$ cat config.mk
export PLATFORM = ihp-sg13g2
export DESIGN_NAME = axis_mm2s_desc
export DESIGN_NICKNAME = d
export VERILOG_FILES = /design/src/rtl/axis_dma_pkg.sv /design/src/rtl/axis_skid_fifo.sv /design/src/rtl/axis_mm2s_desc.sv
export SDC_FILE = /design/constraint.sdc
export NUM_CORES = 1
export LEC_CHECK = 0
export BUFFER_PORTS_ARGS = -buffer_cell sg13g2_buf_2
export CAP_MARGIN = 40
export CELL_PAD_IN_SITES_DETAIL_PLACEMENT = 0
export CELL_PAD_IN_SITES_GLOBAL_PLACEMENT = 1
export CORE_ASPECT_RATIO = 1.5
export CORE_MARGIN = 20
export CORE_UTILIZATION = 45
export CTS_CLUSTER_SIZE = 7
export DETAILED_ROUTE_END_ITERATION = 10
export HOLD_SLACK_MARGIN = 0.02
export PLACE_DENSITY_LB_ADDON = 0.1
export SKIP_LAST_GASP = 1
export SYNTH_ARGS = -nofsm -noshare
export SYNTH_HDL_FRONTEND = slang
export SYNTH_SLANG_ARGS = --single-unit
export TNS_END_PERCENT = 5
$ cat constraint.sdc
create_clock -name aclk -period 5.8 [get_ports aclk]
set_input_delay 1.16 -clock aclk [delete_from_list [all_inputs] [get_ports aclk]]
set_output_delay 1.16 -clock aclk [all_outputs]
set_load 0.02 [all_outputs]
$ cat src/rtl/axis_dma_pkg.sv
// Shared types and helpers for the memory-to-stream descriptor engine.
// Holds the FSM state enum, the fixed memory latency and the keep-mask helper.
package axis_dma_pkg;

  // Synchronous-read memory: data returns one cycle after the strobe.
  localparam int MEM_LATENCY = 1;
  localparam int MAX_KEEP    = 128;

  typedef enum logic [1:0] {
    IDLE,
    READ,
    DRAIN
  } state_t;

  // Low `rem` bits set; a zero remainder means the last beat is full.
  function automatic logic [MAX_KEEP-1:0] keep_mask(
    input int rem,
    input int bpb
  );
    logic [MAX_KEEP-1:0] m;
    m = '0;
    for (int i = 0; i < MAX_KEEP; i++)
      m[i] = (rem == 0) ? (i < bpb) : (i < rem);
    return m;
  endfunction

endpackage

$ cat src/rtl/axis_skid_fifo.sv
// Two-entry buffer between the memory read port and the stream output.
// Ports: clk/rst, push + push_data, pop, valid/data head, count occupancy.
module axis_skid_fifo #(
  parameter int WIDTH = 8
) (
  input  logic             clk,
  input  logic             rst,
  input  logic             push,
  input  logic [WIDTH-1:0] push_data,
  input  logic             pop,
  output logic             valid,
  output logic [WIDTH-1:0] data,
  output logic [1:0]       count
);

  logic [WIDTH-1:0] mem [2];
  logic             wr_ptr;
  logic             rd_ptr;

  always_ff @(posedge clk or posedge rst) begin
    if (rst) begin
      mem[0] <= '0;
      mem[1] <= '0;
      wr_ptr <= 1'b0;
      rd_ptr <= 1'b0;
      count  <= '0;
    end else begin
      if (push) begin
        mem[wr_ptr] <= push_data;
        wr_ptr      <= ~wr_ptr;
      end
      if (pop)
        rd_ptr <= ~rd_ptr;
      count <= count + 2'(push) - 2'(pop);
    end
  end

  assign valid = (count != 2'd0);
  assign data  = mem[rd_ptr];

endmodule

$ cat src/rtl/axis_mm2s_desc.sv
// Descriptor-driven memory-to-AXI-Stream reader with byte keep on the tail.
// Ports: s_desc_* descriptor in, mem_* sync-read port, m_* stream, done/busy.
module axis_mm2s_desc
  import axis_dma_pkg::*;
#(
  parameter int BUS_WIDTH  = 64,
  parameter int ADDR_WIDTH = 16,
  parameter int LEN_WIDTH  = 24
) (
  input  logic                    aclk,
  input  logic                    areset,
  input  logic                    s_desc_valid,
  output logic                    s_desc_ready,
  input  logic [ADDR_WIDTH-1:0]   s_desc_addr,
  input  logic [LEN_WIDTH-1:0]    s_desc_len,
  output logic                    mem_en,
  output logic [ADDR_WIDTH-1:0]   mem_addr,
  input  logic [BUS_WIDTH-1:0]    mem_rdata,
  output logic                    m_valid,
  input  logic                    m_ready,
  output logic [BUS_WIDTH-1:0]    m_data,
  output logic [BUS_WIDTH/8-1:0]  m_keep,
  output logic                    m_last,
  output logic                    done,
  output logic                    busy
);

  localparam int BPB = BUS_WIDTH / 8;
  localparam int FW  = BUS_WIDTH + BPB + 1;

  state_t               state;
  logic [LEN_WIDTH-1:0] remain;
  logic [BPB-1:0]       last_keep;
  logic                 rd_vld;
  logic [BPB-1:0]       rd_keep;
  logic                 rd_last;

  logic                 accept;
  logic                 pop;
  logic                 issue;
  logic                 is_last;
  logic [1:0]           cnt;
  logic [2:0]           occ;
  logic [BPB-1:0]       issue_keep;
  logic [LEN_WIDTH-1:0] len_rem;
  logic [LEN_WIDTH-1:0] beats;
  logic [MAX_KEEP-1:0]  mask_full;
  logic [BPB-1:0]       len_keep;
  logic [BUS_WIDTH-1:0] byte_mask;
  logic [FW-1:0]        fifo_in;
  logic [FW-1:0]        fifo_out;

  assign accept  = s_desc_valid & s_desc_ready;
  assign pop     = m_valid & m_ready;
  assign is_last = (remain == LEN_WIDTH'(1));

  // Occupancy after this cycle's pop; counting the pop keeps one
  // beat per cycle flowing with only two buffer slots.
  assign occ   = 3'(cnt) + 3'(rd_vld) - 3'(pop);
  assign issue = (state == READ) && (occ < 3'd2);

  assign mem_en     = issue;
  assign issue_keep = is_last ? last_keep : '1;

  assign len_rem = s_desc_len % LEN_WIDTH'(BPB);
  assign beats   = s_desc_len / LEN_WIDTH'(BPB)
                 + LEN_WIDTH'(len_rem != '0);

  always_comb begin
    mask_full = keep_mask(int'(32'(len_rem)), BPB);
    len_keep  = mask_full[BPB-1:0];
  end

  always_comb begin
    byte_mask = '0;
    for (int i = 0; i < BPB; i++)
      byte_mask[8*i +: 8] = {8{rd_keep[i]}};
  end

  assign fifo_in = {rd_last, rd_keep, mem_rdata & byte_mask};

  axis_skid_fifo #(
    .WIDTH(FW)
  ) u_fifo (
    .clk      (aclk),
    .rst      (areset),
    .push     (rd_vld),
    .push_data(fifo_in),
    .pop      (pop),
    .valid    (m_valid),
    .data     (fifo_out),
    .count    (cnt)
  );

  assign m_last = fifo_out[FW-1];
  assign m_keep = fifo_out[BUS_WIDTH +: BPB];
  assign m_data = fifo_out[BUS_WIDTH-1:0];

  always_ff @(posedge aclk or posedge areset) begin
    if (areset) begin
      state        <= IDLE;
      s_desc_ready <= 1'b0;
      busy         <= 1'b0;
      done         <= 1'b0;
      mem_addr     <= '0;
      remain       <= '0;
      last_keep    <= '0;
      rd_vld       <= 1'b0;
      rd_keep      <= '0;
      rd_last      <= 1'b0;
    end else begin
      done    <= 1'b0;
      rd_vld  <= issue;
      rd_keep <= issue_keep;
      rd_last <= issue & is_last;
      unique case (state)
        IDLE: begin
          s_desc_ready <= 1'b1;
          if (accept) begin
            if (beats == '0) begin
              done <= 1'b1;
            end else begin
              state        <= READ;
              s_desc_ready <= 1'b0;
              busy         <= 1'b1;
              mem_addr     <= s_desc_addr;
              remain       <= beats;
              last_keep    <= len_keep;
            end
          end
        end
        READ: begin
          if (issue) begin
            mem_addr <= mem_addr + ADDR_WIDTH'(1);
            remain   <= remain - LEN_WIDTH'(1);
            if (is_last)
              state <= DRAIN;
          end
        end
        DRAIN: begin
          if (pop && m_last) begin
            state        <= IDLE;
            s_desc_ready <= 1'b1;
            busy         <= 1'b0;
            done         <= 1'b1;
          end
        end
        default: state <= IDLE;
      endcase
    end
  end

endmodule

==> flow_summary.yaml, run 1 <==
floorplanning:
  core_area_um2: 41160
  initial_core_util: 0.4615
  floorplan.tapcells: 0
  floorplan.die_area_um2: 60590
  die_h_um: 291.6
  fp.dieW_um: 207.8
  placementRows: 65
  boundaryPins: 202
yosys:
  ys.flop_type: "sg13g2_dfrbpq_1"
  synth_area_per_cell_um2: 17.65
  synth_top_area_share: 0.5493
  yosysMostFrequentCell: "sg13g2_nand2_1"
  synth_warnings: 1
  synth_top_area_cell: "sg13g2_dfrbpq_1"
  post_synth_instance_area_um2: 19000
  synth.yosys.seq_area_share: 0.5493
  synth-seq-cells: 213
  synth_cell_types: 33
  post_synthesis_cells: 1076
  netlist_top_cells_count: "sg13g2_nand2_1 (215), sg13g2_dfrbpq_1 (213), sg13g2_o21ai_1 (206)"
  mappedNetlistNets: 1184
  synth.area.top_cells: "sg13g2_dfrbpq_1 (55%), sg13g2_o21ai_1 (9.8%), sg13g2_mux2_1 (9.0%), sg13g2_nand2_1 (8.2%), sg13g2_buf_1 (2.6%)"
timing:
  final_max_slew_viol_count: 0
  max_slew_headroom_at_the_worst_pin: 0.8692
  grt_setup_unrepaired: "false"
  hold_viol_final: 0
  setup_viol: 0
  setup_skew_ns: 0.006486
  fanout_violations: 0
  post-route-worst-setup-slack_ns: 2.757
  max_clock_freq_ghz: 0.3286
  timing.final.crit_period_ns: 3.043
  transition_time_at_the_pin_with_the_least_slew_margin_ns: 0.3279
  timing.final.crit_share: 0.5246
  finalSetupTns_ns: 0
cells_and_area:
  flow.area_growth_from_synthesis_pct: 18.77
  fillCellCount: 2274
  insertedDiodeCount: 0
  design.final.nets: 1462
  fraction_of_final_layout_cells_sized_beyond_drive_strength_1: 0.1876
place:
  hpwl_um: 30860
  routabilityCongestion: 0.5225
  port_buffers: 201
  detailedPlace.worstSlack_ns: 2.735
routing:
  route.detailed.vias_per_inst: 6.233
  drtPass1Iterations: 4
  detail_route.wl_per_cell_um: 28.94
  drt-total-wl_um: 39180
  wl_metal3_um: 17440
  route.antenna.remaining_nets: 0
  route.detailed.drc: 0
  dr.first_iter.drc_count: 347
  metal4RoutedLength_um: 464
  routed-via-count: 8439
  wl_metal2_um: 21280
power:
  pwr_density_cell_nw_per_um2: 276.1
  p_leak_nw: 1306
  ir_worst_vdd_mv: 3.272
worst_setup_path:
  critical_path.endpoint_type: "output pin"
  critPathArrivalTime_ns: 1.88
  criticalPathCategory: "primary input to output pin"
  path_max_fanout: 6
  cp-startpoint: "m_ready"
  startpoint_type: "primary input"
  reg2reg_setup_slack_ns: 3.95
  crit_required_ns: 4.64
  rr_startpoint: "rd_vld$_DFF_PP0_"
hold_path:
  holdCritStartpoint: "last_keep[5]$_DFFE_PP0P_"
  min_path_type: "flop to flop"
global_routing:
  grt_antenna_before_repair: 0
  wire_length_of_the_first_global_routing_pass_um: 59390
  grt.total_usage: 0.08412
  maximum_number_of_pins_on_one_net_before_global_route_repair: 9
  leftover_overflow_at_the_end_of_global_routing: 0
  number_of_global_route_vias_before_repair: 8700
cts:
  worst_skew_pair.late_latency_ns: 0.29
  clock_path_buffers: 3
  cts_root_buf: "sg13g2_buf_8"
  post-cts-setup-buffer-count: 0
  postCtsResizedCells: 0
  clock_tree_from_tritoncts: "built"
  cts.reportedPaths.clkPinSlew_ns: 0.02
  cts.hold.buffers_added: 0
  clock_tree.htree_level_count: 3
  cts_inserted_buffers: 40
  tritoncts_num_sinks: 213
outcome:
  outcome: "completed"
flow_run:
  max_cap_viol_count: 0
[cells by family (layout without fill, tap and decap cells)]
group                     count (synthesis)  count (layout)  share of synthesized area
AOI/OAI and AO/OA                       277             277                     0.1363
xor gates and xnor gates                 23              23                    0.01757
buffers and inverters                   114             392                    0.05110
DFF                                     213             213                     0.5493
muxes                                    94              94                    0.08978
and+or+nand+nor                         355             355                     0.1560
[where the power goes]
group / switching (mW) / internal [mW]
sequential: 0.232 / 2.80
combinational: 1.06 / 0.780
clock: 0.444 / 0.915
total: 1.73 / 4.50
[routing by layer]
| layer | track usage | vias to the layer above | part of all wire |
|---|---|---|---|
| Metal5 | 0 | - | 0.000077 |
| Metal4 | 0 | 3 | 0.012 |
| Metal3 | 0.1322 | 85 | 0.45 |
| Metal2 | 0.2119 | 3912 | 0.54 |
| Metal1 | - | 4439 | - |
[through the flow]
step | std cells | cell area [um^2] | hold WS (ns) | utilization | power, mW
2_1_floorplan | 1076 | 19000 | 0.2603 | - | 4.306
3_3_place_gp | 1312 | 20890 | 0.2706 | 0.5075 | 4.875
3_5_place_dp | 1312 | 20890 | 0.2716 | 0.5075 | 4.906
4_1_cts | 1354 | 22560 | 0.2820 | 0.5482 | 6.273
5_1_grt | 1354 | 22560 | 0.2905 | 0.5482 | 6.534
6_report | 1354 | 22560 | 0.2795 | 0.5482 | 6.230
[critical path, cell delays in order]
cell and delay [ns]:
sg13g2_buf_2 0.08, sg13g2_nand2b_1 0.04, sg13g2_a21oi_1 0.08, sg13g2_o21ai_1 0.27, sg13g2_inv_1 0.12, sg13g2_buf_2 0.13
[flip-flops by register name, indices dropped and copies added, names as in the netlist, 2 cells and up]
name / count
state: 2
last_keep: 8
u_fifo.mem: 146
rd_keep: 8
remain: 24
mem_addr: 16
u_fifo.count: 2
[path summary, 6_finish.rpt]
path	end	depth (start not counted)
max	mem_en	6
min	last_keep[5]$_DFFE_PP0P_	2
max reg2reg	mem_addr[15]$_DFFE_PP0P_	9
min reg2reg	last_keep[5]$_DFFE_PP0P_	2
max in group asynchronous	u_fifo.mem[131]$_DFFE_PP0P_	8
min in group asynchronous	mem_addr[5]$_DFFE_PP0P_	2
[placed cells by master, fill, tap and decap left out, types with 17 or more instances in the layout]
cell type,count
sg13g2_nor2_1,22
sg13g2_nand4_1,17
sg13g2_o21ai_1,206
sg13g2_buf_16,32
sg13g2_nand2b_1,17
sg13g2_a21oi_1,44
sg13g2_inv_1,24
sg13g2_dfrbpq_1,213
sg13g2_nand3_1,22
sg13g2_nand2_1,215
sg13g2_buf_1,125
sg13g2_buf_2,201
sg13g2_mux2_1,94
sg13g2_xnor2_1,18
[cell type report]
class	instances	area (um^2)	area share
Clock buffer	41	1664	0.07374
Timing Repair Buffer	326	2731	0.1210
Sequential cell	213	10430	0.4625
Multi-Input combinational cell	749	7591	0.3365
Clock inverter	1	10.89	0.0004825
Inverter	24	130.6	0.005790
Note: power is estimated with default switching activity, not from simulation.
==> run 2: changes to the inputs <==
--- a/config.mk
+++ b/config.mk
@@ -5,13 +5,14 @@
 export SDC_FILE = /design/constraint.sdc
 export NUM_CORES = 1
 export LEC_CHECK = 0
+export ABC_AREA = 1
 export BUFFER_PORTS_ARGS = -buffer_cell sg13g2_buf_2
 export CAP_MARGIN = 40
 export CELL_PAD_IN_SITES_DETAIL_PLACEMENT = 0
 export CELL_PAD_IN_SITES_GLOBAL_PLACEMENT = 1
 export CORE_ASPECT_RATIO = 1.5
 export CORE_MARGIN = 20
-export CORE_UTILIZATION = 45
+export CORE_UTILIZATION = 44
 export CTS_CLUSTER_SIZE = 7
 export DETAILED_ROUTE_END_ITERATION = 10
 export HOLD_SLACK_MARGIN = 0.02
==> constraint.sdc (replaced) <==
create_clock -name aclk -period 2.92 [get_ports aclk]
set_input_delay 0.584 -clock aclk [delete_from_list [all_inputs] [get_ports aclk]]
set_output_delay 0.584 -clock aclk [all_outputs]
set_load 0.02 [all_outputs]
==> flow_summary.yaml, run 2 <==
outcome:
  outcome: "completed"
cts:
  cts.reportedPaths.clkPinSlew_ns: 0.02
  post-cts-setup-buffer-count: 0
  clock_tree_from_tritoncts: "built"
  cts.hold.buffers_added: 0
  worst_skew_pair.late_latency_ns: 0.29
  cts_root_buf: "sg13g2_buf_8"
  tritoncts_num_sinks: 213
  clock_path_buffers: 3
  postCtsResizedCells: 0
  clock_tree.htree_level_count: 3
  cts_inserted_buffers: 40
worst_setup_path:
  startpoint_type: "primary input"
  critPathArrivalTime_ns: 2.67
  critical_path.endpoint_type: "flop"
  criticalPathCategory: "primary input to flop"
  crit_required_ns: 3.09
  path_max_fanout: 8
timing:
  max_clock_freq_ghz: 0.3996
  setup_viol: 0
  final_max_slew_viol_count: 0
  timing.final.crit_period_ns: 2.502
  fanout_violations: 0
  finalSetupTns_ns: 0
  grt_setup_unrepaired: "false"
  timing.final.crit_share: 0.8570
  transition_time_at_the_pin_with_the_least_slew_margin_ns: 0.3633
  max_slew_headroom_at_the_worst_pin: 0.8551
  setup_skew_ns: 0.005649
  hold_viol_final: 0
routing:
  routed-via-count: 9220
  route.detailed.vias_per_inst: 5.632
  route.antenna.remaining_nets: 0
  dr.first_iter.drc_count: 414
  drtPass1Iterations: 4
  route.detailed.drc: 0
  drt-total-wl_um: 40300
  detail_route.wl_per_cell_um: 24.62
cells_and_area:
  largest_regs: "u_fifo.mem: 146 flops, remain: 24 flops, mem_addr: 16 flops"
  largest_reg_flops: 146
  flow.area_growth_from_synthesis_pct: 20.16
  finish.cell_count_without_fillers: 1637
  fin_util: 0.5416
  largest-register: "u_fifo.mem"
  insertedDiodeCount: 0
  layout_common_cells: "sg13g2_dfrbpq_1 (213), sg13g2_buf_2 (210), sg13g2_inv_1 (199), sg13g2_nand2_1 (194), sg13g2_o21ai_1 (180)"
  design.final.nets: 1745
  fraction_of_final_layout_cells_sized_beyond_drive_strength_1: 0.1662
  fillCellCount: 2534
  mostFrequentLayoutCell: "sg13g2_dfrbpq_1"
floorplanning:
  floorplan.tapcells: 0
  placementRows: 67
  initial_core_util: 0.4507
  floorplan.die_area_um2: 63570
  core_area_um2: 43640
  boundaryPins: 202
  die_h_um: 299.0
  fp.dieW_um: 212.6
place:
  placedCellCount: 1595
  port_buffers: 201
  hpwl_um: 32650
  routabilityCongestion: 0.5372
power:
  pwr_density_cell_nw_per_um2: 525.6
  ir_worst_vdd_mv: 11.61
  p_leak_nw: 1381
yosys:
  synth_warnings: 1
  synth_area_per_cell_um2: 14.87
  yosysMostFrequentCell: "sg13g2_dfrbpq_1"
  post_synthesis_cells: 1323
  synth.area.top_cells: "sg13g2_dfrbpq_1 (53%), sg13g2_o21ai_1 (8.3%), sg13g2_a21oi_1 (7.7%), sg13g2_nand2_1 (7.2%), sg13g2_inv_1 (5.5%)"
  mappedNetlistNets: 1431
  ys.flop_type: "sg13g2_dfrbpq_1"
  synth_top_area_cell: "sg13g2_dfrbpq_1"
  post_synth_instance_area_um2: 19670
  synth.yosys.seq_area_share: 0.5305
  synth_cell_types: 29
  netlist_top_cells_count: "sg13g2_dfrbpq_1 (213), sg13g2_inv_1 (200), sg13g2_nand2_1 (194)"
  synth_top_area_share: 0.5305
  synth-seq-cells: 213
global_routing:
  leftover_overflow_at_the_end_of_global_routing: 0
  number_of_global_route_vias_before_repair: 9565
  wire_length_of_the_first_global_routing_pass_um: 62190
  maximum_number_of_pins_on_one_net_before_global_route_repair: 9
  grt.total_usage: 0.08350
  grt_antenna_before_repair: 0
flow_run:
  max_cap_viol_count: 0
hold_path:
  min_path_type: "flop to flop"
[run 2: logic make-up (layout without fill, tap and decap cells)]
logic type	after synthesis	after routing	share of synthesized area
flops	213	213	0.5305
buf+inv	286	600	0.09566
compound gates	356	356	0.1657
xor+xnor	24	24	0.01771
simple gates	429	429	0.1766
mux	15	15	0.01384
[run 2: cell type report]
class	count	area [um^2]	area share
Sequential cell	213	10430	0.4415
Multi-Input combinational cell	824	7354	0.3111
Timing Repair Buffer	356	3063	0.1296
Clock buffer	41	1664	0.07040
Inverter	202	1109	0.04691
Clock inverter	1	10.89	0.0004606
[run 2: where the power goes]
part           internal (mW)  switching, mW
Combinational           1.51           2.39
Clock                   1.82          0.888
Sequential              5.49          0.317
Total                   8.82           3.60
[run 2: worst paths after layout]
path / startpoint / endpoint / slack [ns] / cells after the start
worst max-delay path: s_desc_len[2] / remain[17]$_DFFE_PP0P_ / 0.42 / 17
worst min-delay path: last_keep[2]$_DFFE_PP0P_ / rd_keep[2]$_DFF_PP0_ / 0.28 / 1
worst max register to register: remain[0]$_DFFE_PP0P_ / remain[21]$_DFFE_PP0P_ / 0.72 / 15
worst min register to register: last_keep[2]$_DFFE_PP0P_ / rd_keep[2]$_DFF_PP0_ / 0.28 / 1
max in group asynchronous: areset / u_fifo.mem[38]$_DFFE_PP0P_ / 1.57 / 5
min in group asynchronous: areset / u_fifo.mem[60]$_DFFE_PP0P_ / 0.58 / 2
[run 2: metrics by stage]
| stage | setup WS [ns] | total power, mW | area (um^2) | hold slack [ns] |
|---|---|---|---|---|
| 6_report | 0.4175 | 12.42 | 23630 | 0.2784 |
| 3_3_place_gp | 0.1556 | 9.750 | 21960 | 0.2743 |
| 2_1_floorplan | 0.2982 | 8.353 | 19670 | 0.2626 |
| 4_1_cts | 0.4075 | 12.53 | 23630 | 0.2830 |
| 3_5_place_dp | 0.08639 | 9.806 | 21960 | 0.2769 |
| 5_1_grt | 0.1903 | 13.13 | 23630 | 0.2931 |
[run 2: critical path, stage by stage]
cell	delay (ns)
sg13g2_buf_2	0.07
sg13g2_inv_1	0.07
sg13g2_nand2_2	0.08
sg13g2_nand4_1	0.16
sg13g2_nor3_2	0.20
sg13g2_nand4_1	0.24
sg13g2_nor3_2	0.16
sg13g2_nand2_1	0.11
sg13g2_xnor2_1	0.13
sg13g2_nor2_1	0.07
sg13g2_nand2_1	0.11
sg13g2_nand2_2	0.06
sg13g2_nand2_1	0.26
sg13g2_buf_8	0.17
sg13g2_buf_1	0.09
sg13g2_nor2_1	0.06
sg13g2_a21oi_1	0.04
[run 2: metal layers]
| layer | GRT usage | vias up | routed length (um) | share of wire |
|---|---|---|---|---|
| Metal4 | 0 | 0 | 240 | 0.0060 |
| Metal3 | 0.1311 | 64 | 17880 | 0.44 |
| Metal2 | 0.2115 | 4061 | 22180 | 0.55 |
| Metal1 | - | 5095 | - | - |
| Metal5 | 0 | - | 0 | 0 |
==> run 3: changes to the inputs <==
--- a/config.mk
+++ b/config.mk
@@ -12,9 +12,11 @@
 export CELL_PAD_IN_SITES_GLOBAL_PLACEMENT = 1
 export CORE_ASPECT_RATIO = 1.5
 export CORE_MARGIN = 20
-export CORE_UTILIZATION = 44
+export CORE_UTILIZATION = 45
+export CTS_BUF_LIST = sg13g2_buf_4 sg13g2_buf_8
 export CTS_CLUSTER_SIZE = 7
 export DETAILED_ROUTE_END_ITERATION = 10
+export GPL_TIMING_DRIVEN = 0
 export HOLD_SLACK_MARGIN = 0.02
 export PLACE_DENSITY_LB_ADDON = 0.1
 export SKIP_LAST_GASP = 1
==> flow_summary.yaml, run 3 (synthesis results as in run 2) <==
cts:
  worst_skew_pair.late_latency_ns: 0.28
  tritoncts_num_sinks: 213
  cts_inserted_buffers: 40
  cts_root_buf: "sg13g2_buf_8"
  cts.reportedPaths.clkPinSlew_ns: 0.03
  cts.hold.buffers_added: 0
  clock_tree.htree_level_count: 3
  clock_tree_from_tritoncts: "built"
  clock_path_buffers: 3
worst_setup_path:
  critical-path-top-delay-family: "simple AND/OR/NAND/NOR gates"
  critPathArrivalTime_ns: 2.90
  slowest_delay_ns: 0.19
  timing.critical_path.slowest_stage_cell: "sg13g2_nand4_1"
  startpoint_type: "primary input"
  path_max_fanout: 8
  crit_required_ns: 3.08
  critical_path.endpoint_type: "flop"
  criticalPathCategory: "primary input to flop"
  worst-path-buf-inv: 6
  worst_path_cell_chain: "buf_2, inv_1, nand2_2, nand4_1, nor3_2, nand3_1, nor3_1, nand3_1, nand2_1, nand3_1, nor2_1, nand2_1, nand2_2, buf_4, buf_1, buf_2, buf_1, a21o_1"
  crit_path_frequent_cell: "sg13g2_nand3_1"
cells_and_area:
  mostFrequentLayoutCell: "sg13g2_dfrbpq_1"
  flow.area_growth_from_synthesis_pct: 18.50
  largest_reg_flops: 146
  largest_regs: "u_fifo.mem: 146 flops, remain: 24 flops, mem_addr: 16 flops"
  fin_util: 0.5401
  fraction_of_final_layout_cells_sized_beyond_drive_strength_1: 0.1656
  design.final.nets: 1787
  insertedDiodeCount: 0
  finish.cell_count_without_fillers: 1679
  largest-register: "u_fifo.mem"
  layout.cell_area.non_filler_um2: 23310
  layout_common_cells: "sg13g2_dfrbpq_1 (213), sg13g2_buf_2 (208), sg13g2_inv_1 (199), sg13g2_nand2_1 (194), sg13g2_o21ai_1 (180)"
routing:
  route.detailed.drc: 0
  detail_route.wl_per_cell_um: 28.26
  drt-total-wl_um: 47450
  drtPass1Iterations: 5
  route.detailed.vias_per_inst: 5.938
  dr.first_iter.drc_count: 521
  routed-via-count: 9970
  route.antenna.remaining_nets: 0
place:
  postPlaceCellArea_um2: 22290
  routabilityCongestion: 0.5321
  port_buffers: 201
  hpwl_um: 37900
  detailedPlace.worstSlack_ns: -0.2818
  placedCellCount: 1634
timing:
  setup_viol: 0
  timing.final.crit_share: 0.9382
  max_clock_freq_ghz: 0.3650
  transition_time_at_the_pin_with_the_least_slew_margin_ns: 0.3262
  timing.final.crit_period_ns: 2.740
  grt_setup_unrepaired: "true"
  finalSetupTns_ns: 0
  final_max_slew_viol_count: 0
  post-route-worst-setup-slack_ns: 0.1805
  hold_viol_final: 0
  fanout_violations: 0
  setup_skew_ns: 0.009567
  max_slew_headroom_at_the_worst_pin: 0.8699
floorplanning:
  initial_core_util: 0.4558
  placementRows: 67
  core_area_um2: 43160
  floorplan.die_area_um2: 62380
  floorplan.tapcells: 0
  fp.dieW_um: 210.7
  die_h_um: 296.1
  boundaryPins: 202
hold_path:
  min_path_type: "flop to flop"
power:
  ir_worst_vdd_mv: 5.830
  pwr_density_cell_nw_per_um2: 508.7
  p_leak_nw: 1345
global_routing:
  number_of_global_route_vias_before_repair: 10300
  grt.total_usage: 0.1003
  leftover_overflow_at_the_end_of_global_routing: 0
  wire_length_of_the_first_global_routing_pass_um: 72010
  grt_antenna_before_repair: 0
  maximum_number_of_pins_on_one_net_before_global_route_repair: 9
outcome:
  outcome: "completed"
flow_run:
  max_cap_viol_count: 0
==> run 3: through the flow <==
step / hold slack (ns) / power [mW]
2_1_floorplan: 0.2626 / 8.353
3_3_place_gp: 0.2713 / 9.849
3_5_place_dp: 0.2752 / 10.10
4_1_cts: 0.2870 / 11.91
5_1_grt: 0.2981 / 12.53
6_report: 0.2816 / 11.86
==> run 3: repair_timing <==
action	in CTS	in global routing
setup buffers	0	3
gates resized for setup	0	5
setup endpoints to repair	0	41
==> run 3: final cells by class <==
cell class | instances | area [um^2]
buffer | 84 | 774.7
clock buffer | 41 | 967.1
clock inverter | 1 | 10.89
fill | 2577 | 19850
inverter | 202 | 1109
multi-input combinational | 824 | 7354
sequential | 213 | 10430
timing repair buffer | 314 | 2660
==> run 3: final timing paths <==
check / slack (ns) / cells after the start / endpoint / start
max: 0.18 / 18 / last_keep[3]$_DFFE_PP0P_ / s_desc_len[2]
min: 0.28 / 1 / rd_keep[5]$_DFF_PP0_ / last_keep[5]$_DFFE_PP0P_
max reg2reg: 0.68 / 16 / remain[21]$_DFFE_PP0P_ / remain[0]$_DFFE_PP0P_
min reg2reg: 0.28 / 1 / rd_keep[5]$_DFF_PP0_ / last_keep[5]$_DFFE_PP0P_
max in group asynchronous: 1.36 / 6 / u_fifo.mem[13]$_DFFE_PP0P_ / areset
min in group asynchronous: 0.70 / 3 / u_fifo.wr_ptr$_DFFE_PP0P_ / areset
==> run 3: metal layers <==
layer | part of all wire | wire, um | vias to the layer above | global-route usage
Metal5 | 0 | 0 | - | 0
Metal4 | 0.027 | 1271 | 0 | 0.002315
Metal3 | 0.42 | 19940 | 179 | 0.1489
Metal2 | 0.55 | 26240 | 4618 | 0.2629
Metal1 | - | - | 5173 | -
==> run 3: report_power, final <==
part	switching, mW	total, mW	internal (mW)
combinational	2.70	4.25	1.56
sequential	0.311	5.79	5.48
clock	0.770	1.81	1.04
total	3.78	11.9	8.08
